[config.mk]
export PLATFORM = asap7
export DESIGN_NAME = alu_ctrl
export DESIGN_NICKNAME = d
export VERILOG_FILES = /design/src/rtl/alu_ctrl.sv
export SDC_FILE = /design/constraint.sdc
export NUM_CORES = 1
export LEC_CHECK = 0
export BUFFER_PORTS_ARGS = -buffer_cell BUFx2_ASAP7_75t_R
export CORE_ASPECT_RATIO = 0.7
export CORE_MARGIN = 2
export CORE_UTILIZATION = 40
export CORNER = BC
export CTS_CLUSTER_SIZE = 24
export DETAILED_ROUTE_END_ITERATION = 6
export SYNTH_ARGS = -nofsm -noshare
export SYNTH_HDL_FRONTEND = slang
export SYNTH_SLANG_ARGS = --single-unit
[constraint.sdc]
# times in ps, capacitances in fF
create_clock -name clk -period 350 [get_ports clk]
set_input_delay 70 -clock clk [delete_from_list [all_inputs] [get_ports clk]]
set_output_delay 70 -clock clk [all_outputs]
set_load 5 [all_outputs]
[src/rtl/alu_ctrl.sv]
// alu_ctrl: 4-register instruction sequencer that drives an external ALU (optional zflag under ALU_CTRL_ZFLAG_EN).
// Latency: register written at the edge after acceptance; wb_valid in the following cycle; one instruction per 3 cycles.
// Backpressure: instr_ready only in IDLE; instr_valid while busy is ignored and the word is taken in the next IDLE cycle.
module alu_ctrl (
    input  logic        clk,
    input  logic        rst,
    input  logic        instr_valid,
    output logic        instr_ready,
    input  logic [15:0] instr,
    output logic [7:0]  alu_op,
    output logic [7:0]  alu_a,
    output logic [7:0]  alu_b,
    input  logic [7:0]  alu_res,
    output logic        wb_valid,
    output logic [1:0]  wb_addr,
    output logic [7:0]  wb_data,
    output logic        illegal
`ifdef ALU_CTRL_ZFLAG_EN
    ,
    output logic        zflag
`endif
);

    typedef enum logic [1:0] {IDLE, EXEC, WB, ERR} state_t;

    state_t      state, state_nxt;
    logic [15:0] ir;
    logic [7:0]  regs [4];

    logic [2:0]  ir_op;
    logic [1:0]  ir_rd;
    logic [1:0]  ir_rs;
    logic [7:0]  ir_imm;
    logic [7:0]  rd_val;
    logic [7:0]  rs_val;
    logic        instr_legal;
    logic        unused_rsvd;

    assign ir_op       = ir[15:13];
    assign ir_rd       = ir[12:11];
    assign ir_rs       = ir[10:9];
    assign ir_imm      = ir[7:0];
    assign unused_rsvd = ir[8];
    assign rd_val      = regs[ir_rd];
    assign rs_val      = regs[ir_rs];
    // Opcodes 110 and 111 are the only rejected encodings.
    assign instr_legal = (instr[15:14] != 2'b11);

    always_ff @(posedge clk or posedge rst) begin
        if (rst) begin
            state   <= IDLE;
            ir      <= '0;
            wb_addr <= '0;
            wb_data <= '0;
            for (int i = 0; i < 4; i++) regs[i] <= '0;
        end else begin
            state <= state_nxt;
            if (state == IDLE && instr_valid) ir <= instr;
            if (state == EXEC) begin
                regs[ir_rd] <= alu_res;
                wb_addr     <= ir_rd;
                wb_data     <= alu_res;
            end
        end
    end

`ifdef ALU_CTRL_ZFLAG_EN
    always_ff @(posedge clk or posedge rst) begin
        if (rst) zflag <= 1'b0;
        else if (state == EXEC) zflag <= (alu_res == 8'd0);
    end
`endif

    always_comb begin
        state_nxt   = state;
        instr_ready = 1'b0;
        wb_valid    = 1'b0;
        illegal     = 1'b0;
        alu_op      = 8'd0;
        alu_a       = 8'd0;
        alu_b       = 8'd0;
        case (state)
            IDLE: begin
                instr_ready = 1'b1;
                if (instr_valid) state_nxt = instr_legal ? EXEC : ERR;
            end
            EXEC: begin
                state_nxt = WB;
                // Operands come from the pre-write register values, so Rd==Rs is safe.
                case (ir_op)
                    3'b000: alu_a = ir_imm;
                    3'b001: alu_a = rs_val;
                    3'b010: begin alu_op = 8'd1; alu_a = rd_val; alu_b = rs_val; end
                    3'b011: begin alu_op = 8'd1; alu_a = rd_val; alu_b = ~rs_val + 8'd1; end
                    3'b100: begin alu_op = 8'd2; alu_a = rd_val; alu_b = rs_val; end
                    3'b101: begin alu_op = 8'd3; alu_a = rd_val; alu_b = rs_val; end
                    default: ;
                endcase
            end
            WB: begin
                wb_valid  = 1'b1;
                state_nxt = IDLE;
            end
            ERR: begin
                illegal   = 1'b1;
                state_nxt = IDLE;
            end
            default: state_nxt = IDLE;
        endcase
    end

endmodule

======== Yosys cells after proc, flatten, opt, wreduce, memory -nomap -nowiden ========
Cells that the tools add are included.
Widths: inputs -> output; s select.
storage, ports and cells
  register bits ........................... 60
  input port bits ......................... 27
  output and inout bits ................... 37
  word-level logic and storage cells ...... 54
cells by class
  $add $sub $neg .......................... 1
  order comparisons ....................... 3
  equal/unequal tests ..................... 10
  muxes and demuxes ....................... 21
  bitwise gates (word level) .............. 3
  reductions and logical operators ........ 8
operator list
  kind                 count
  $mux 8               7
  $bmux 8 s2           2
  $bwmux 32            1
  $pmux 8 s3           1
  $demux 8 s2          1
  $pmux 8 s2           1
  $pmux 2 s3           2
  $add 8x1->8 const B  1
  $not 8->8            1
  $eq 3x2->1 const B   2
  $eq 3x3->1 const B   2
  $ge 3x3->1 const B   2
  $mux 2               3
  $not 2->3            2
  $eq 2x2->1 const B   2
  $ne 2x2->1 const B   2
  $reduce_or 2->1      2
  $reduce_or 4->1      1
  $eq 3x1->1 const B   1
  $logic_not 3->1      1
  $lt 3x1->1 const B   1
  $mux 1               3
  $reduce_or 3->1      1
  $eq 2x1->1 const B   1
  2 further kinds      3

======== Depth between registers and ports, before layout ========
  word-level depth ........................ 8
  gate-level depth with buffers ........... 8
  mapped depth without buffers ............ 6

======== Worst setup path after synthesis ========
OpenSTA, ideal clock, no wires.
  path type ............................... register to output
  start point ............................. register ir[9]
  end point ............................... output port alu_b[6]
  arrival time ............................ 227.5 ps
  data required time ...................... 280.0 ps
  slack ................................... 52.5 ps
  cell stages (with the launch flop) ...... 7
  path buffers ............................ 0
  cell sequence ........................... DFFASRHQNx1 -> INVx1 -> OA211x2 -> OR4x2 -> OR3x2 -> OA211x2 -> OR3x2
between the ends
  cells in the longest elaborated chain, start to end .. 8
ends and longest elaborated chain
  item                                         RTL line  source
  from (decl)                                  27        logic [15:0] ir;
  from (signal assigned)                       58        if (state == IDLE && instr_valid) ir <= instr;
  $not 2->3 (implied by the code) *            45        assign rs_val = regs[ir_rs];
  $bmux 8 s2 *                                 45
  $mux 8 (implied by the code) * (2 in a row)  45
  $not 8->8                                    94        3'b011: begin alu_op = 8'd1; alu_a = rd_val; alu_b = ~rs_val + 8'd1; end
  $add 8x1->8                                  94
  $pmux 8 s2 *                                 90        case (ir_op)
  $mux 8 *                                     82        case (state)
  to (decl)                                    12        output logic [7:0] alu_b,
Every way passes the cells marked *; elsewhere a longest branch is shown, timed or not. The select of a mux whose other input is x is not followed.

======== Worst setup path after layout ========
  start point ............................. register ir[10]
  end point ............................... output port alu_b[6]
Same word-level chain as after synthesis.

==> results_dict.tcl <==
set metrics [dict create \
    synth_top_cell_by_area "DFFASRHQNx1" \
    use_m3_pct 10.63 \
    dieArea_um2 245.6 \
    r2r_end "regs[8]$_DFFE_PP0P_" \
    dp_cells 573 \
    max_slew.worst_pin.slew_ps 170.2 \
    maxCapViolCount 0 \
    setup_viol 5 \
    final_hold_viol_count 0 \
    netlist_top_cells_count "NAND2x1 (81), OA21x2 (74), DFFASRHQNx1 (59)" \
    status "finished with violations" \
    power_density_nw_per_um2 24400 \
    grt_max_degree 60 \
    instances_no_fill 598 \
    antenna_cells 0 \
    grt_pass1_vias 3604 \
    hold_depth 2 \
    startpoint_type "register" \
    fp.dieH_um 13.73 \
    initial_utilization_pct 41.37 \
    wl_m3_um 549 \
    fin_nets 550 \
    core_area_um2 130.6 \
    p_leak_nw 34.01 \
    clockRootBuffer "BUFx4" \
    min_to "ir[2]$_DFFE_PP0P_" \
    ys_warn_count 1 \
    ir_drop_v 0.004314 \
    holdWs_ps 35.92 \
    path_class "reg -> out" \
    die_w_um 17.89 \
    grt_pass1_wl_um 1960 \
    wl_m4_um 131 \
    failed_checks "setup timing" \
    post-route-min-period_ps 355.7 \
    max_freq_mhz 2812 \
    gp_congestion 0.5376 \
    syn2layout_area_growth_pct 18.59 \
    grt_busiest_layer "M2" \
    clock_skew_ps 3.122 \
    max_slew_margin_pct 46.80 \
    track_usage_pct 6.197 \
    crit_required_ps 280 \
    htree_levels 3 \
    clockBufferDepth 2 \
    reg2reg_setup_slack_ps 105 \
    crit_path_max_fanout 6 \
    clkSlewWorstSetupHoldPaths_ps 16 \
    yosysMostFrequentCell "NAND2x1" \
    maxSlewViolCount 0 \
    worst_ep_arrival_time_ps 286 \
    synthFlopType "DFFASRHQNx1" \
    async_flop_share_pct 100.0 \
    ios 64 \
    syn_area_um2 54.05 \
    hp-class "in -> reg" \
    clkLatencyLatePin_ps 47 \
    drtAntennaViolNets 0 \
    drc 0 \
    port_buffers 56 \
    cts_tree "built" \
    cts_buffers 9 \
    totalWireLength_um 1257 \
    avgSynthCellArea_um2 0.1321 \
    rsz0062_at_grt "yes" \
    grt_overflow_total 0 \
    drt_iter0_markers 85 \
    r2r.worst_path.cells 6 \
    yosysUniqueCellTypes 29 \
    worst_slack_ps -5.673 \
    drt_pass1_iterations 4 \
    hp-start "instr[2]" \
    synth_top_area_share_pct 41.38 \
    min_period_over_period_pct 101.6 \
    clock_sinks 59 \
    grtUsagem2_pct 15.40 \
    synth_seq_area_share_pct 41.38 \
    rows 35 \
    layout-drive-gt1-share_pct 43.37 \
    wl_m2_um 535 \
    synthTopCellsByArea "DFFASRHQNx1 (41%), OA21x2 (14%), NAND2x1 (13%), OA211x2 (8.4%), BUFx2 (4.0%)" \
    avgRoutedWirePerCell_um 2.102 \
    num_vias 4087 \
    via_per_inst 6.834 \
    gr-usage-m4_pct 2.725 \
    worst_setup_path_end_kind "output pin" \
    dp_hpwl_um 925.9 \
    worstReg2RegStart "state[0]$_DFFE_PP0P_" \
    synth_cells 409 \
    ys_ff_latch 59 \
]
## cell type report
type,instances,area (um^2)
fillers,718,66.54
multi-input cells,277,27.31
flip-flops and latches,59,22.37
repair buffers,73,6.065
tie cells,65,2.843
well taps,70,2.041
inverters,38,1.662
clock buffers,13,1.575
clock inverters,3,0.2333
## metrics by stage
| step | TNS (ps) | setup WS [ps] | power [mW] | util (%) | cell area, um^2 |
|---|---|---|---|---|---|
| after floorplan | 0 | 52.46 | 1.215 | - | 56.80 |
| after global placement | 0 | 37.80 | 1.307 | 46.70 | 61.00 |
| after detailed placement | 0 | 37.57 | 1.313 | 46.70 | 61.00 |
| after CTS | -20.46 | -5.893 | 1.567 | 49.01 | 64.02 |
| after global routing | -58.70 | -13.12 | 1.621 | 49.06 | 64.09 |
| final | -21.01 | -5.673 | 1.564 | 49.06 | 64.09 |
## layout by cell type (no fill, tap or decap), drive strengths merged
master	Yosys	layout
OAI21	1	1
NOR3	2	2
TIELO	1	6
XOR2	2	2
AND2	11	11
OA21	74	74
TIEHI	1	59
OR2	7	7
INV	38	41
AO32	3	3
NOR2	8	8
AOI21	2	2
BUF	33	86
OR3	7	7
OR4	5	5
NAND2	82	82
OA31	1	1
OA211	39	39
DFFASRHQN	59	59
AO21	23	23
AND3	9	9
AND4	1	1
## cell families (layout without fill, tap and decap cells)
family	count (synthesis)	count (layout)	share of synthesized area (%)
AOI/OAI and AO/OA	143	143	27.84
other	2	65	0.1619
and+or+nand+nor	132	132	21.99
buffers and inverters	71	127	8.039
DFF	59	59	41.38
xor gates and xnor gates	2	2	0.5935
## layer usage
layer	vias up	part of all wire [%]
M1	1539	-
M2	2271	43
M3	229	44
M4	46	10
M5	2	3.2
M6	0	0
M7	-	0
## report_power, final
group	total [mW]	internal (mW)	leakage, nW	switching [mW]
clock network	0.213	0.114	1.42	0.0992
logic	0.835	0.433	25.4	0.402
registers	0.516	0.416	7.19	0.0999
total	1.56	0.962	34.0	0.602
## worst max path at each step
stage	startpoint	end
after CTS	ir[10]$_DFFE_PP0P_	alu_b[7]
after detailed placement	ir[10]$_DFFE_PP0P_	alu_b[6]
after global routing	ir[10]$_DFFE_PP0P_	alu_b[3]
final	ir[10]$_DFFE_PP0P_	alu_b[6]
after global placement	ir[10]$_DFFE_PP0P_	alu_b[6]
after floorplan	ir[9]$_DFFE_PP0P_	alu_b[6]
## repair_timing
item,4_1_cts,5_1_grt
gates resized for setup,12,2
pin swaps,3,6
endpoints found under the setup margin,2,6
setup buffers,7,0
cloned,2,0
hold buffers,0,0
## critical path, stage by stage, from the launching register on
cell         delay, ps
DFFASRHQNx1         54
BUFx10              24
NAND2x2              6
OA211x2             27
OR4x2               36
OR3x2               27
OA211x2             22
OR3x2               25
BUFx6f              14
## registers in the layout, summed over array words and instances, names as in the netlist
name	count
wb_data	8
ir	15
wb_addr	2
regs	32
state	2
Power figures use the tool's default switching activity.
